$ cat src/rtl/shadow_dbg_pkg.sv
// Shared types and constants for the shadow-capture debug path.
// Used by the chain collector and its word FIFO.
package shadow_dbg_pkg;

   typedef enum logic [1:0] {
      ST_IDLE,
      ST_DUMP,
      ST_FLUSH,
      ST_DONE
   } state_t;

   localparam int WORD_W_DEF = 32;

   // Chain bit order as emitted by shadow_capture: first bit is word bit 0.
   localparam bit CHAIN_LSB_FIRST = 1'b1;

endpackage

$ cat src/rtl/shadow_word_fifo.sv
// First-word-fall-through word FIFO for the chain collector.
// A push while full is taken only if a pop happens in the same cycle.
module shadow_word_fifo #(
   parameter int WIDTH = 32,
   parameter int DEPTH = 16
) (
   input  logic             clk,
   input  logic             rst,
   input  logic             push,
   input  logic [WIDTH-1:0] push_data,
   input  logic             pop,
   output logic [WIDTH-1:0] rd_data,
   output logic             full,
   output logic             empty
);

   localparam int AW = $clog2(DEPTH);
   localparam logic [AW:0] FULL_CNT = (AW+1)'(DEPTH);

   logic [WIDTH-1:0] mem [DEPTH];
   logic [AW-1:0]    wptr;
   logic [AW-1:0]    rptr;
   logic [AW:0]      count;
   logic             do_pop;
   logic             do_push;

   assign empty   = (count == '0);
   assign full    = (count == FULL_CNT);
   assign do_pop  = pop && !empty;
   assign do_push = push && (!full || do_pop);
   assign rd_data = empty ? '0 : mem[rptr];

   // Storage array; no reset needed since empty masks the head.
   always_ff @(posedge clk) begin
      if (do_push) mem[wptr] <= push_data;
   end

   // Pointers and occupancy.
   always_ff @(posedge clk or posedge rst) begin
      if (rst) begin
         wptr  <= '0;
         rptr  <= '0;
         count <= '0;
      end else begin
         if (do_push) wptr <= wptr + AW'(1);
         if (do_pop)  rptr <= rptr + AW'(1);
         unique case ({do_push, do_pop})
            2'b10:   count <= count + (AW+1)'(1);
            2'b01:   count <= count - (AW+1)'(1);
            default: count <= count;
         endcase
      end
   end

endmodule

$ cat src/rtl/shadow_chain_collector.sv
// Requests a shadow dump, deserializes the chain into words
// and buffers them for a host reader.
module shadow_chain_collector
   import shadow_dbg_pkg::*;
#(
   parameter int WORD_W   = WORD_W_DEF,
   parameter int DEPTH    = 16,
   parameter int BITCNT_W = 16
) (
   input  logic                sh_clk,
   input  logic                sh_rst,
   input  logic                start,
   output logic                dump_en,
   input  logic                ch_in,
   input  logic                ch_in_vld,
   input  logic                ch_in_done,
   input  logic                rd_en,
   output logic [WORD_W-1:0]   rd_data,
   output logic                rd_vld,
   output logic                busy,
   output logic                done,
   output logic                overflow,
   output logic [BITCNT_W-1:0] bit_count
);

   localparam int IDX_W = (WORD_W > 1) ? $clog2(WORD_W) : 1;
   localparam logic [IDX_W-1:0] LAST_IDX = IDX_W'(WORD_W - 1);

   state_t            state;
   state_t            state_nxt;
   logic [WORD_W-1:0] sh_word;
   logic [WORD_W-1:0] word_nxt;
   logic [WORD_W-1:0] push_data;
   logic [IDX_W-1:0]  idx;
   logic [IDX_W-1:0]  bit_pos;
   logic              start_ok;
   logic              take_bit;
   logic              word_full;
   logic              push;
   logic              pop;
   logic              drop;
   logic              fifo_full;
   logic              fifo_empty;

   assign start_ok  = start && (state == ST_IDLE || state == ST_DONE);
   assign take_bit  = (state == ST_DUMP) && ch_in_vld;
   assign word_full = take_bit && (idx == LAST_IDX);
   assign bit_pos   = CHAIN_LSB_FIRST ? idx : (LAST_IDX - idx);
   assign pop       = rd_en && !fifo_empty;
   assign drop      = push && fifo_full && !pop;
   assign busy      = (state == ST_DUMP) || (state == ST_FLUSH);
   assign done      = (state == ST_DONE);
   assign rd_vld    = !fifo_empty;

   // Shift register with the incoming bit merged in.
   always_comb begin
      word_nxt          = sh_word;
      word_nxt[bit_pos] = ch_in;
   end

   // Push a completed word, or the partial word left over in FLUSH.
   always_comb begin
      push      = 1'b0;
      push_data = word_nxt;
      if (word_full) begin
         push = 1'b1;
      end else if (state == ST_FLUSH && idx != '0) begin
         push      = 1'b1;
         push_data = sh_word;
      end
   end

   // Next-state logic for the dump sequence.
   always_comb begin
      state_nxt = state;
      unique case (state)
         ST_IDLE:  if (start) state_nxt = ST_DUMP;
         ST_DUMP:  if (ch_in_done) state_nxt = ST_FLUSH;
         ST_FLUSH: state_nxt = ST_DONE;
         ST_DONE:  if (start) state_nxt = ST_DUMP;
         default:  state_nxt = ST_IDLE;
      endcase
   end

   // State and registered dump enable.
   always_ff @(posedge sh_clk or posedge sh_rst) begin
      if (sh_rst) begin
         state   <= ST_IDLE;
         dump_en <= 1'b0;
      end else begin
         state   <= state_nxt;
         dump_en <= (state_nxt == ST_DUMP);
      end
   end

   // Deserializer, bit counter and sticky overflow.
   always_ff @(posedge sh_clk or posedge sh_rst) begin
      if (sh_rst) begin
         sh_word   <= '0;
         idx       <= '0;
         bit_count <= '0;
         overflow  <= 1'b0;
      end else if (start_ok) begin
         sh_word   <= '0;
         idx       <= '0;
         bit_count <= '0;
         overflow  <= 1'b0;
      end else begin
         if (take_bit) begin
            if (!(&bit_count)) bit_count <= bit_count + BITCNT_W'(1);
            if (word_full) begin
               sh_word <= '0;
               idx     <= '0;
            end else begin
               sh_word <= word_nxt;
               idx     <= idx + IDX_W'(1);
            end
         end else if (state == ST_FLUSH) begin
            sh_word <= '0;
            idx     <= '0;
         end
         if (drop) overflow <= 1'b1;
      end
   end

   shadow_word_fifo #(
      .WIDTH (WORD_W),
      .DEPTH (DEPTH)
   ) u_fifo (
      .clk       (sh_clk),
      .rst       (sh_rst),
      .push      (push),
      .push_data (push_data),
      .pop       (pop),
      .rd_data   (rd_data),
      .full      (fifo_full),
      .empty     (fifo_empty)
   );

endmodule

$ cat config.mk
export PLATFORM = ihp-sg13g2
export DESIGN_NAME = shadow_chain_collector
export DESIGN_NICKNAME = d
export VERILOG_FILES = /design/src/rtl/shadow_dbg_pkg.sv /design/src/rtl/shadow_word_fifo.sv /design/src/rtl/shadow_chain_collector.sv
export SDC_FILE = /design/constraint.sdc
export NUM_CORES = 1
export LEC_CHECK = 0
export BUFFER_PORTS_ARGS = -buffer_cell sg13g2_buf_2
export CORE_MARGIN = 25
export CORE_UTILIZATION = 28
export DETAILED_ROUTE_END_ITERATION = 10
export SLEW_MARGIN = 0
export SYNTH_ARGS = -nofsm -noshare
export SYNTH_HDL_FRONTEND = slang
export SYNTH_HIERARCHICAL = 1
export SYNTH_SLANG_ARGS = --single-unit
$ cat constraint.sdc
create_clock -name sh_clk -period 2.3 [get_ports sh_clk]
set_input_delay 0.23 -clock sh_clk [delete_from_list [all_inputs] [get_ports sh_clk]]
set_output_delay 0.23 -clock sh_clk [all_outputs]
set_load 0.03 [all_outputs]
* After elaboration in Yosys (flattened, before gate mapping) *
Memory sizes are Yosys's and may differ from the RTL's.
Cells that the tools add are included.

storage, ports and cells
  register bits = 70
  logic and storage cells = 80
  memories kept = 1
  bits of input ports = 7
  output and inout bits = 53
  bits in writable memories = 512

memory list
  name        words  bits a word  rd ports  clocked after memory_dff  write ports  line                    text
  u_fifo.mem  16     32           1         0                         1            shadow_word_fifo.sv:20  logic [WIDTH-1:0] mem [DEPTH];

operators by class
  add/subtract/negate cells = 6
  muxes and demuxes = 27
  $lt $le $gt $ge = 2
  equal/unequal tests = 9
  reduce and logical (&&, ||, !) cells = 26

operator list
  operator               count
  $mux 32                7
  $mux 16                3
  $bwmux 32              1
  $mux 5                 4
  $add 16x1->16 const B  1
  $reduce_and 16->1      1
  $add 5x1->5 const B    2
  $eq 5x5->1 const B     2
  $logic_and 1x1->1      10
  $pmux 5 s2             1
  $add 4x1->4 const B    2
  $mux 1                 7
  $eq 2x1->1 const B     3
  $eq 2x2->1 const B     3
  $lt 5x6->1 const B     1
  $pmux 2 s3             1
  $reduce_bool 2->1      3
  $demux 1 s5            1
  $ge 5x1->1 const B     1
  $logic_not 5->1        1
  $reduce_bool 5->1      1
  $sub 5x1->5 const B    1
  $mux 2                 2
  $logic_not 1->1        3
  other kinds (6)        8

* Depth between registers and ports, before layout *
Gate-level depths: netlist of the first run.

  depth after elaboration = 8
  gate-level depth with buffers = 14

* Hierarchy *
The synthesis of the first run kept the hierarchy.

modules (own cells, without submodules)
  module                  times used  sequential area each (µm²)  cells each  area each (µm²)
  shadow_word_fifo        1           25719.1                     1586        45478.5
  shadow_chain_collector  1           2792.4                      455         6932.8

* Least setup slack after synthesis of the first run *
No wires, ideal clock.

  path type = reg-to-reg
  from = register u_fifo.count[2]
  to = memory u_fifo.mem[7][10]
  stages on the path, launching flop included = 15
  clock period less this slack = 1718 ps
  arrival time = 1596 ps
  library setup time = 122 ps
  slack = 582 ps
  cells stage by stage = dfrbpq_1 buf_16 nor4_2 buf_8 nand2_1 inv_1 nor2b_1 buf_1 nor2b_1 buf_4 a21oi_2 nand2_1 buf_4 buf_8 mux2_1

between the ends
  cells in the longest elaborated chain, start to end = 8
  elaborated cells between the ends (all ways) = 10
  classes of those cells = eq/ne: 1; mux: 2; reduce/logical: 7

RTL lines
  item                          line                          text
  start: declaration            shadow_word_fifo.sv:23        logic [AW:0] count;
  start signal: assignment      shadow_word_fifo.sv:48        2'b10: count <= count + (AW+1)'(1);
  start signal: assignment      shadow_word_fifo.sv:49        2'b01: count <= count - (AW+1)'(1);
  start signal: assignment      shadow_word_fifo.sv:50        default: count <= count;
  $logic_not 5->1               shadow_word_fifo.sv:27        assign empty = (count == '0);
  named net fifo_empty          shadow_chain_collector.sv:43  logic fifo_empty;
  $logic_not 1->1               shadow_chain_collector.sv:49  assign pop = rd_en && !fifo_empty;
  $logic_and 1x1->1             shadow_chain_collector.sv:49
  named net pop                 shadow_chain_collector.sv:40  logic pop;
  $logic_and 1x1->1             shadow_word_fifo.sv:29        assign do_pop = pop && !empty;
  $logic_or 1x1->1              shadow_word_fifo.sv:30        assign do_push = push && (!full || do_pop);
  $logic_and 1x1->1             shadow_word_fifo.sv:30
  $mux 1                        shadow_word_fifo.sv:35        if (do_push) mem[wptr] <= push_data;
  $mux 1 (implied by the code)  shadow_word_fifo.sv:35
  end: declaration              shadow_word_fifo.sv:20

The timed path passes the listed nets, and every way through them passes these cells.

* Worst setup path in the final report of the first run *
  from = register idx[0], in the netlist bit_pos[0]
  to = memory u_fifo.mem[2][28]

between the ends
  cells in the longest elaborated chain, start to end = 7
  elaborated cells between the ends (all ways) = 17
  classes of those cells = order compare: 2; eq/ne: 1; mux: 9; reduce/logical: 5

RTL lines
  item                              line                           text
  start: declaration                shadow_chain_collector.sv:34   logic [IDX_W-1:0] idx;
  start signal: assignment          shadow_chain_collector.sv:116  idx <= idx + IDX_W'(1);
  $reduce_bool 5->1                 shadow_chain_collector.sv:67   end else if (state == ST_FLUSH && idx != '0) begin
  $logic_and 1x1->1                 shadow_chain_collector.sv:67
  $mux 1                            shadow_chain_collector.sv:67
  $mux 1 (*)                        shadow_chain_collector.sv:65   if (word_full) begin
  named net push                    shadow_chain_collector.sv:39   logic push;
  $logic_and 1x1->1 (*)             shadow_word_fifo.sv:30
  $mux 1 (*)                        shadow_word_fifo.sv:35
  $mux 1 (implied by the code) (*)  shadow_word_fifo.sv:35

The timed path passes the listed nets; every way through them passes the cells marked *.

==> qor.csv, run 1 <==
stage,metric,value,unit
clocking,clock_latency,0.37,ns
timing,holdWs,0.164,ns
detailed_routing,first_pass_iters,4,
clocking,root_buffer,buf_16,
clocking,path_clk_slew,0.03,ns
status,status,finished with violations,
worst_setup_path,crit_start,bit_pos[0],
clocking,htree_levels,4,
finish,stdcell_count,2781,
detailed_routing,detail_route.wl_per_cell,34.1,um
pwr,power,30.0,mW
placed_design,place.gp.congestion,0.462,
synth,synth.distinct_cells,41,
worst_setup_path,cp_max_fo,8,
finish,final_layout_size_suffix_gt1_frac,0.122,
placed_design,placed_area,55400,um2
detailed_routing,ant_nets,0,
pwr,p_per_area,499,nW/um2
timing,post-route-period-util,0.893,
clocking,clock_sinks,582,
worst_hold_path,hold_path_class,in -> reg,
synth,seq_area_frac_synth,0.544,
worst_setup_path,cp.arrival,2.29,ns
detailed_routing,drc,0,
worst_hold_path,hold_end,sh_word[24],
worst_setup_path,critPathKind,reg -> reg,
timing,setup_viol,0,
synth,yosys_register_bits,582,
worst_setup_path,r2r-end,u_fifo/mem[2][28],
worst_hold_path,hold_depth,3,
floorplanning,rows,114,
detailed_routing,vias,16700,
global_routing,grt_pass1_vias,18400,
floorplanning,core_area,186000,um2
floorplanning,die_area,233000,um2
finish,layout.nets,2782,
timing,slew_viol_final,0,
worst_hold_path,min-delay-start,ch_in,
finish,diodes,0,
timing,fmax,0.487,GHz
placed_design,dpl.cell_count,2665,
timing,slew_headroom,0.836,
timing,fin_skew,0.0409,ns
synth,yosysWarnings,4,
finish,final_cell_mix,"dfrbpq_1, mux2_1, tiehi",
worst_setup_path,timing.rr.start,bit_pos[0],
synth,postSynthAreaPerCell,25.7,um2
timing,drv_fanout,1,
timing,report.final.hold_viol_count,0,
timing,worst_slew_pin_slew,0.410,ns
global_routing,antenna_found_initial,0,
detailed_routing,wl,94700,um
clocking,clk_path_buf_depth,3,
synth,synth_cells,2041,
finish,syn_to_final_growth,14.8,%
synth,synth-main-ff-cell,dfrbpq_1,
floorplanning,start_util,0.282,
timing,rsz0062_at_grt,true,
worst_setup_path,r2r_setup_slack,0.25,ns
finish,utilization,0.323,
floorplanning,die_width,483,um
placed_design,dp_hpwl,70000,um
worst_setup_path,cp-end-kind,flip-flop,
worst_setup_path,critPathRequiredTime,2.54,ns
clocking,cts_buffers,90,
detailed_routing,drtIter0Drc,677,
synth,syn_area,52400,um2
finish,fin_area,60200,um2
worst_setup_path,startpoint_type,flip-flop,
timing,min_period,2.05,ns
detailed_routing,viasPerCell,5.99,
clocking,cts_tree,done,
global_routing,grt_pass1_wl,140000,um
finish,final_common_cell,dfrbpq_1,
pwr,p_leak,8260,nW
placed_design,portBuffers,59,
pwr,peakVddDrop,6.80,mV
floorplanning,die_h,483,um
finish,nFillCells,11600,
floorplanning,ios,60,
job,max-cap-violations,0,
global_routing,gr-total-overflow,0,
worst_setup_path,reg2reg_depth,12,
status,violations,max-fanout violations,
floorplanning,tap_cells,0,
global_routing,grt_usage,0.0520,
global_routing,grt_max_degree,17,
-- critical path: stages (launching register included) --
cell	delay (ns)
dfrbpq_1	0.24
buf_1	0.15
nor2_2	0.11
a21o_1	0.20
o21ai_1	0.11
buf_2	0.17
inv_1	0.09
nor3_2	0.20
nand2_2	0.10
buf_2	0.13
buf_1	0.11
buf_1	0.17
mux2_1	0.17
-- registers in the layout (all words and copies together), names as in the netlist --
register      cells
u_fifo/mem      512
sh_word          32
bit_count        16
bit_pos           5
u_fifo/count      5
u_fifo/rptr       4
u_fifo/wptr       4
state             2
dump_en           1
overflow          1
-- cell usage after synthesis (all sizes together), types with 12 or more instances --
| library cell | number | area share |
|---|---|---|
| buf | 234 | 0.071 |
| o21ai | 44 | 0.0076 |
| nand3 | 46 | 0.0080 |
| nand2 | 127 | 0.018 |
| mux2 | 582 | 0.20 |
| mux4 | 126 | 0.092 |
| nor3 | 17 | 0.0035 |
| nand2b | 14 | 0.0024 |
| a22oi | 34 | 0.0070 |
| nand4 | 12 | 0.0025 |
| dfrbpq | 582 | 0.54 |
| nand3b | 20 | 0.0048 |
| a21oi | 38 | 0.0075 |
| nor2 | 54 | 0.0086 |
| inv | 34 | 0.0035 |
-- stage by stage --
stage | setup slack (ns) | TNS, ns
floorplan | 0.582 | 0
global placement | 0.0932 | 0
detailed placement | 0.105 | 0
CTS | 0.00426 | 0
global route | -0.0175 | -0.0584
finish | 0.246 | 0
-- metal layers --
metal | GRT usage | wire length, um | vias up
Metal3 | 0.0912 | 45000 | 157
Metal4 | 0.000229 | 1080 | 2
Metal1 | - | - | 8890
Metal5 | 0 | 3 | -
Metal2 | 0.119 | 48600 | 7622
-- power breakdown --
part | switching [mW] | internal [mW]
sequential | 0.238 | 14.2
combinational | 2.76 | 3.49
clock | 3.14 | 6.12
total | 6.14 | 23.9
-- cells by family (layout without fill, tap and decap cells) --
logic type	Yosys count	count (layout)	share of synthesized area
buffers and inverters	268	497	0.0741
muxes	708	708	0.293
xor gates and xnor gates	11	11	0.00305
other	1	512	0.000138
and+or+nand+nor	338	338	0.0587
DFF	582	582	0.544
AOI/OAI and AO/OA	133	133	0.0267
-- worst max-delay path by stage --
stage / end / slack [ns] / depth (start not counted)
2_1_floorplan: u_fifo/mem[7][10] / 0.58 / 14
3_5_place_dp: u_fifo/mem[10][9] / 0.11 / 11
5_1_grt: rd_data[17] / -0.02 / 9
3_3_place_gp: u_fifo/mem[10][9] / 0.09 / 11
4_1_cts: rd_data[21] / 0.004 / 7
6_report: u_fifo/mem[2][28] / 0.25 / 12
-- final cells by class --
class,instances,area (um2),area share
clock buffer,97,4400,0.0731
clock inverter,1,7.26,0.000121
inverter,34,189,0.00313
multi-input combinational,1190,20000,0.333
sequential,582,28500,0.474
tie,512,3720,0.0617
timing repair buffer,365,3330,0.0553
-- timing repair --
action	4_1_cts	5_1_grt
pin swaps	0	7
endpoints found under the setup margin	9	221
hold buffers	0	1
gates resized for setup	3	46
hold endpoints to repair	0	2
setup buffers	0	17
(Power assumes the default switching activity.)
==> run 2: changes to the inputs <==
--- a/config.mk
+++ b/config.mk
@@ -5,6 +5,7 @@
 export SDC_FILE = /design/constraint.sdc
 export NUM_CORES = 1
 export LEC_CHECK = 0
+export ABC_AREA = 1
 export BUFFER_PORTS_ARGS = -buffer_cell sg13g2_buf_2
 export CORE_MARGIN = 25
 export CORE_UTILIZATION = 28
==> constraint.sdc (replaced) <==
create_clock -name sh_clk -period 1.74 [get_ports sh_clk]
set_input_delay 0.174 -clock sh_clk [delete_from_list [all_inputs] [get_ports sh_clk]]
set_output_delay 0.174 -clock sh_clk [all_outputs]
set_load 0.03 [all_outputs]
==> run 2 against run 1 <==
  * The run ends with max-fanout violations, negative setup slack unresolved
  * Clock power is 33% higher
  * Clock-buffer cell count stayed put
  * Register-to-register slack worse by 0.22 ns
  * Critical path depth stayed put
  * Sequential cell count stayed put
  * First-iteration DRC count is 110% higher
  * Critical path type is now reg -> out
  * Highest routed layer unchanged
==> qor.csv, run 2 <==
stage,metric,value,unit
status,status,finished with violations,
status,violations,"max-fanout violations, negative setup slack",
finish,syn_to_final_growth,28.4,%
synth,synthTopCellsByCount,"nand2_1, dfrbpq_1, o21ai_1",
worst_setup_path,r2r_setup_slack,0.03,ns
worst_setup_path,cp-end-kind,output port,
pwr,switchingPower,12.8,mW
detailed_routing,viasPerCell,5.85,
finish,largest_registers,"u_fifo/mem x512, sh_word x32, bit_count x16",
placed_design,portBuffers,59,
detailed_routing,wl_metal3,53300,um
detailed_routing,drc,0,
pwr,internal_power,35.1,mW
worst_setup_path,critPathRequiredTime,1.57,ns
pwr,p_leak,7730,nW
timing,fmax,0.572,GHz
detailed_routing,ant_nets,0,
detailed_routing,first_pass_iters,6,
global_routing,grt_max_degree,17,
detailed_routing,drtIter0Drc,1393,
detailed_routing,metal2Wirelength,61700,um
worst_setup_path,path_buf_inv,7,
synth,yosysWarnings,4,
detailed_routing,wl,119000,um
clocking,path_clk_slew,0.02,ns
floorplanning,rows,113,
synth,seq_area_frac_synth,0.553,
timing,setup_viol,1,
finish,final_layout_size_suffix_gt1_frac,0.153,
timing,slew_headroom,0.860,
floorplanning,ios,60,
clocking,root_buffer,buf_16,
clocking,clock_sinks,582,
global_routing,grt_pass1_vias,24400,
synth,synth_most_common_cell,nand2_1,
pwr,pwr-share-comb,0.318,
detailed_routing,detail_route.wl_per_cell,28.4,um
placed_design,place.gp.congestion,0.471,
synth,yosys_register_bits,582,
pwr,power,48.0,mW
finish,utilization,0.362,
finish,layout.nets,4203,
timing,post-route-period-util,1.00,
finish,final_common_cell,nand2_1,
finish,final_cell_mix,"nand2_1, dfrbpq_1, o21ai_1",
synth,synthTopCellsByArea,"dfrbpq_1, o21ai_1, nand2_1",
timing,fin_skew,0.0393,ns
worst_setup_path,crit_start,u_fifo/rptr[0],
clocking,cts_buffers,90,
floorplanning,core_area,183000,um2
worst_hold_path,hold_path_class,in -> reg,
finish,regMostFlops,u_fifo/mem,
floorplanning,tap_cells,0,
synth,synth_cells,3205,
global_routing,gr-total-overflow,0,
worst_setup_path,startpoint_type,flip-flop,
global_routing,antenna_found_initial,0,
worst_setup_path,worst_path_dominant_cell_family,buffers and inverters,
floorplanning,die_area,229000,um2
finish,diodes,0,
worst_setup_path,crit_top_cell,buf_8,
clocking,clk_path_buf_depth,3,
pwr,pwr-share-clk,0.256,
synth,synth.distinct_cells,29,
pwr,p_per_area,726,nW/um2
floorplanning,start_util,0.282,
global_routing,grt_pass1_wl,176000,um
worst_setup_path,worstPathCellList,buf_8 -> inv_4 -> buf_16 -> buf_8 -> buf_8 -> buf_8 -> nand2b_1 -> nand3_1 -> nand3_1 -> nand3_1 -> a21oi_2 -> buf_8,
synth,yosysTopAreaCellShare,0.553,
pwr,p_sw_frac,0.267,
timing,drv_fanout,1,
detailed_routing,vias,24600,
pwr,peakVddDrop,26.4,mV
timing,slew_viol_final,0,
synth,postSynthAreaPerCell,16.1,um2
worst_setup_path,timing.rr.start,bit_pos[3],
synth,syn_area,51500,um2
job,max-cap-violations,0,
clocking,cts_tree,done,
clocking,htree_levels,4,
timing,min_period,1.75,ns
timing,rsz0062_at_grt,true,
finish,largest_reg_flops,512,
timing,report.final.hold_viol_count,0,
worst_setup_path,critPathKind,reg -> out,
worst_setup_path,cp_slowest_cell,dfrbpq_2,
clocking,clock_latency,0.37,ns
timing,worst_slew_pin_slew,0.351,ns
worst_setup_path,cp_max_fo,8,
synth,yosys.area.top_type,dfrbpq_1,
pwr,power_frac_seq,0.425,
global_routing,grt_usage,0.0655,
worst_setup_path,cpPeakStageDelay,0.19,ns
detailed_routing,route.metal4.wl,4240,um
placed_design,dp_hpwl,87800,um
floorplanning,die_h,479,um
floorplanning,die_width,479,um
synth,synth-main-ff-cell,dfrbpq_1,
worst_hold_path,min-delay-start,rd_en,
worst_setup_path,cp.arrival,1.57,ns
timing,timing.final.ws_setup,-0.00758,ns
[run 2: area by class of cell]
class | instances | area (um2)
Inverter | 94 | 539
Fill cell | 11500 | 117000
Clock inverter | 1 | 7.26
Clock buffer | 97 | 4400
Timing Repair Buffer | 659 | 9130
Tie cell | 512 | 3720
Multi-Input combinational cell | 2257 | 19800
Sequential cell | 582 | 28500
[run 2: tightest hold or removal path, delay by kind of cell]
| kind | cells | cell delay [ns] |
|---|---|---|
| XOR/XNOR | 1 | 0.07 |
| buffers and inverters | 1 | 0.07 |
| AND/OR/NAND/NOR | 2 | 0.20 |
[run 2: power groups by stage]
stage	Combinational (mW)	Sequential, mW	Clock (mW)
final	15.3	20.4	12.3
after global routing	16.6	20.5	12.9
after CTS	14.2	20.4	12.4
after detailed placement	11.7	20.5	0
after global placement	11.6	20.5	0
after floorplan	6.59	20.4	0
[run 2: path summary, 6_finish.rpt]
check / end / cells after the start
worst max-delay path: rd_data[10] / 12
worst min-delay path: u_fifo/rptr[0] / 4
worst max register to register: u_fifo/mem[12][4] / 12
worst min register to register: sh_word[31] / 2
max in group asynchronous: bit_count[9] / 4
min in group asynchronous: u_fifo/count[3] / 2
[run 2: kinds of logic after synthesis]
family,share of synthesized area
flops,0.553
compound gates,0.140
simple gates,0.231
xor+xnor,0.00592
buf+inv,0.0697
other cells,0.000141
[run 2: repair_timing]
action / CTS / global route
resized for setup: 285 / 192
setup buffers: 17 / 37
endpoints found under the hold margin: 3 / 2
setup endpoints to repair: 368 / 486
pin swaps: 79 / 114
hold buffers: 2 / 1
[run 2: stage by stage]
stage	setup slack, ns	std cells	instance area (um2)	setup TNS [ns]	hold WS [ns]
floorplan	0.0162	3716	55200	0	0.246
global placement	-0.0129	4050	58100	-0.0232	0.263
detailed placement	-0.0472	4050	58100	-0.541	0.262
CTS	-0.0968	4167	64500	-1.72	0.00136
global route	-0.284	4202	66100	-8.40	0.0557
finish	-0.00758	4202	66100	-0.00758	0.197
[run 2: layer usage]
| metal | vias up | part of all wire | GRT usage |
|---|---|---|---|
| Metal1 | 12700 | - | - |
| Metal3 | 568 | 0.45 | 0.108 |
| Metal2 | 11300 | 0.52 | 0.157 |
| Metal4 | 4 | 0.036 | 0.000866 |
| Metal5 | - | 0.000084 | 0 |
==> run 3: changes to the inputs <==
--- a/config.mk
+++ b/config.mk
@@ -10,6 +10,7 @@
 export CORE_MARGIN = 25
 export CORE_UTILIZATION = 28
 export DETAILED_ROUTE_END_ITERATION = 10
+export SKIP_LAST_GASP = 1
 export SLEW_MARGIN = 0
 export SYNTH_ARGS = -nofsm -noshare
 export SYNTH_HDL_FRONTEND = slang
==> constraint.sdc (replaced) <==
create_clock -name sh_clk -period 1.5 [get_ports sh_clk]
set_input_delay 0.15 -clock sh_clk [delete_from_list [all_inputs] [get_ports sh_clk]]
set_output_delay 0.15 -clock sh_clk [all_outputs]
set_load 0.03 [all_outputs]
==> run 3 against run 2 <==
  * The run still ends with max-fanout violations, negative setup slack unresolved
  * Clock skew fell by 0.015 ns
  * Routed wire length rose by 1.6%
  * Register-to-register slack got worse by 0.20 ns
  * Sequential power increased by 16%
  * Total power up 18%
  * Utilization up 3.7 points
  * First-iteration DRC count up 0.50%
  * Sequential cell count unchanged
  * Via count increased by 2.1%
  * Cell area increased by 10%
  * Critical path type unchanged
==> qor.csv, run 3 (synthesized netlist as in run 2, its figures left out) <==
stage,metric,value,unit
clocking,clock_latency,0.36,ns
worst_setup_path,cp-end-kind,output port,
detailed_routing,viasPerCell,5.81,
pwr,peakVddDrop,28.4,mV
pwr,p_per_area,777,nW/um2
floorplanning,tap_cells,0,
worst_setup_path,cpPeakStageDelay,0.25,ns
global_routing,grt_pass1_wl,176000,um
timing,min_period,1.70,ns
timing,rsz0062_at_grt,true,
status,violations,"max-fanout violations, negative setup slack",
worst_setup_path,worst_path_dominant_cell_family,buffers and inverters,
floorplanning,die_h,479,um
global_routing,grt_usage,0.0649,
finish,layout.nets,4324,
global_routing,gr-total-overflow,0,
timing,timing.final.ws_setup,-0.203,ns
finish,largest_registers,"u_fifo/mem x512, sh_word x32, bit_count x16",
global_routing,grt_pass1_vias,24800,
worst_hold_path,hold_path_class,in -> reg,
worst_setup_path,crit_top_cell,nand3_1,
detailed_routing,ant_nets,0,
placed_design,portBuffers,59,
worst_setup_path,cp_slowest_cell,dfrbpq_2,
worst_setup_path,r2r_setup_slack,-0.17,ns
timing,slew_viol_final,0,
worst_setup_path,path_buf_inv,5,
timing,final.setup.tns,-27.08,ns
floorplanning,die_width,479,um
global_routing,antenna_found_initial,0,
placed_design,dpl.cell_count,4120,
worst_setup_path,startpoint_type,flip-flop,
placed_design,dp_hpwl,86600,um
worst_setup_path,critPathRequiredTime,1.35,ns
status,status,finished with violations,
floorplanning,core_area,183000,um2
finish,largest_reg_flops,512,
clocking,root_buffer,buf_16,
placed_design,placed_area,60500,um2
worst_setup_path,critPathKind,reg -> out,
timing,fmax,0.587,GHz
worst_setup_path,cp.arrival,1.55,ns
timing,fin_skew,0.0239,ns
pwr,p_leak,7500,nW
timing,report.final.hold_viol_count,0,
finish,stdcell_count,4323,
clocking,path_clk_slew,0.02,ns
detailed_routing,drc,0,
clocking,clk_path_buf_depth,3,
floorplanning,die_area,229000,um2
finish,diodes,0,
worst_setup_path,worstPathCellList,inv_4 -> buf_16 -> buf_2 -> nand2b_1 -> nand3_1 -> nand3_1 -> nand3_1 -> a21oi_2 -> buf_8 -> buf_8,
clocking,clock_sinks,582,
detailed_routing,drtIter0Drc,1400,
finish,syn_to_final_growth,41.5,%
finish,final_cell_mix,"nand2_1, o21ai_1, dfrbpq_1",
worst_setup_path,cp_max_fo,6,
detailed_routing,vias,25100,
floorplanning,rows,113,
timing,worst_slew_pin_slew,0.272,ns
finish,fin_area,72900,um2
detailed_routing,wl,121000,um
global_routing,grt_max_degree,17,
detailed_routing,first_pass_iters,5,
detailed_routing,detail_route.wl_per_cell,28.0,um
timing,setup_viol,394,
floorplanning,ios,60,
clocking,cts_buffers,90,
finish,final_common_cell,nand2_1,
placed_design,place.gp.congestion,0.477,
timing,holdWs,0.0768,ns
clocking,cts_tree,done,
timing,slew_headroom,0.891,
finish,final_layout_size_suffix_gt1_frac,0.210,
job,max-cap-violations,0,
finish,regMostFlops,u_fifo/mem,
timing,post-route-period-util,1.14,
clocking,htree_levels,4,
floorplanning,start_util,0.282,
timing,drv_fanout,1,
-- run 3: cell count changes in the layout (fill, tap and decap cells not counted), moves of 13 or more --
cell     before  now
nand2_2      50  114
nand2_1     691  627
buf_8       133  212
buf_16      129  241
buf_2       158  126
buf_1       245  195
buf_4        88  101
inv_1        85   68
inv_2         7   21
-- run 3: layout make-up --
class | instances | area [um2]
Multi-Input combinational cell | 2257 | 20100
Inverter | 94 | 581
Clock buffer | 97 | 4400
Timing Repair Buffer | 780 | 15600
Clock inverter | 1 | 7.26
Tie cell | 512 | 3720
Fill cell | 10900 | 110000
Sequential cell | 582 | 28500
-- run 3: worst paths after layout --
kind                                start                to  cells past startpoint
setup / recovery           u_fifo/rptr[0]        rd_data[3]                     10
hold / removal                 ch_in_done          state[0]                      4
min in group asynchronous          sh_rst   u_fifo/count[2]                      2
setup reg to reg               bit_pos[4]  u_fifo/mem[6][3]                     13
hold reg to reg               sh_word[31]       sh_word[31]                      2
max in group asynchronous          sh_rst       sh_word[20]                      4
-- run 3: per-stage QoR --
step / util / setup slack [ns] / power (mW)
final: 0.399 / -0.203 / 56.7
after CTS: 0.373 / -0.264 / 55.0
after global routing: 0.399 / -0.359 / 58.9
after floorplan: - / -0.171 / 31.3
after detailed placement: 0.331 / -0.213 / 38.2
after global placement: 0.331 / -0.173 / 38.0
-- run 3: routing by layer --
| metal | track usage | vias to the layer above | routed length (um) |
|---|---|---|---|
| Metal5 | 0 | - | 63 |
| Metal3 | 0.108 | 641 | 52900 |
| Metal2 | 0.155 | 11500 | 64100 |
| Metal4 | 0.000776 | 8 | 4130 |
| Metal1 | - | 12900 | - |
-- run 3: timing repair --
action | in CTS | in global routing
setup buffers | 38 | 87
gates resized for setup | 346 | 425
hold endpoints to repair | 3 | 0
pin swaps | 85 | 166
endpoints found under the setup margin | 557 | 571
hold buffers | 2 | 0
-- run 3: power by group --
part           internal (mW)  switching (mW)
registers               23.1           0.586
logic                   9.02            9.67
clock network           9.39            4.88
total                   41.5            15.1
-- run 3: worst register-to-register path: stages (launching register included) --
cell and delay [ns]:
dfrbpq_2 0.19, inv_2 0.06, nor3_2 0.12, nand2_2 0.06, o21ai_1 0.14, nand2_2 0.09
buf_8 0.09, nor3_2 0.15, buf_2 0.14, nand2_2 0.13, buf_16 0.14, buf_1 0.09
buf_8 0.08, o21ai_1 0.07
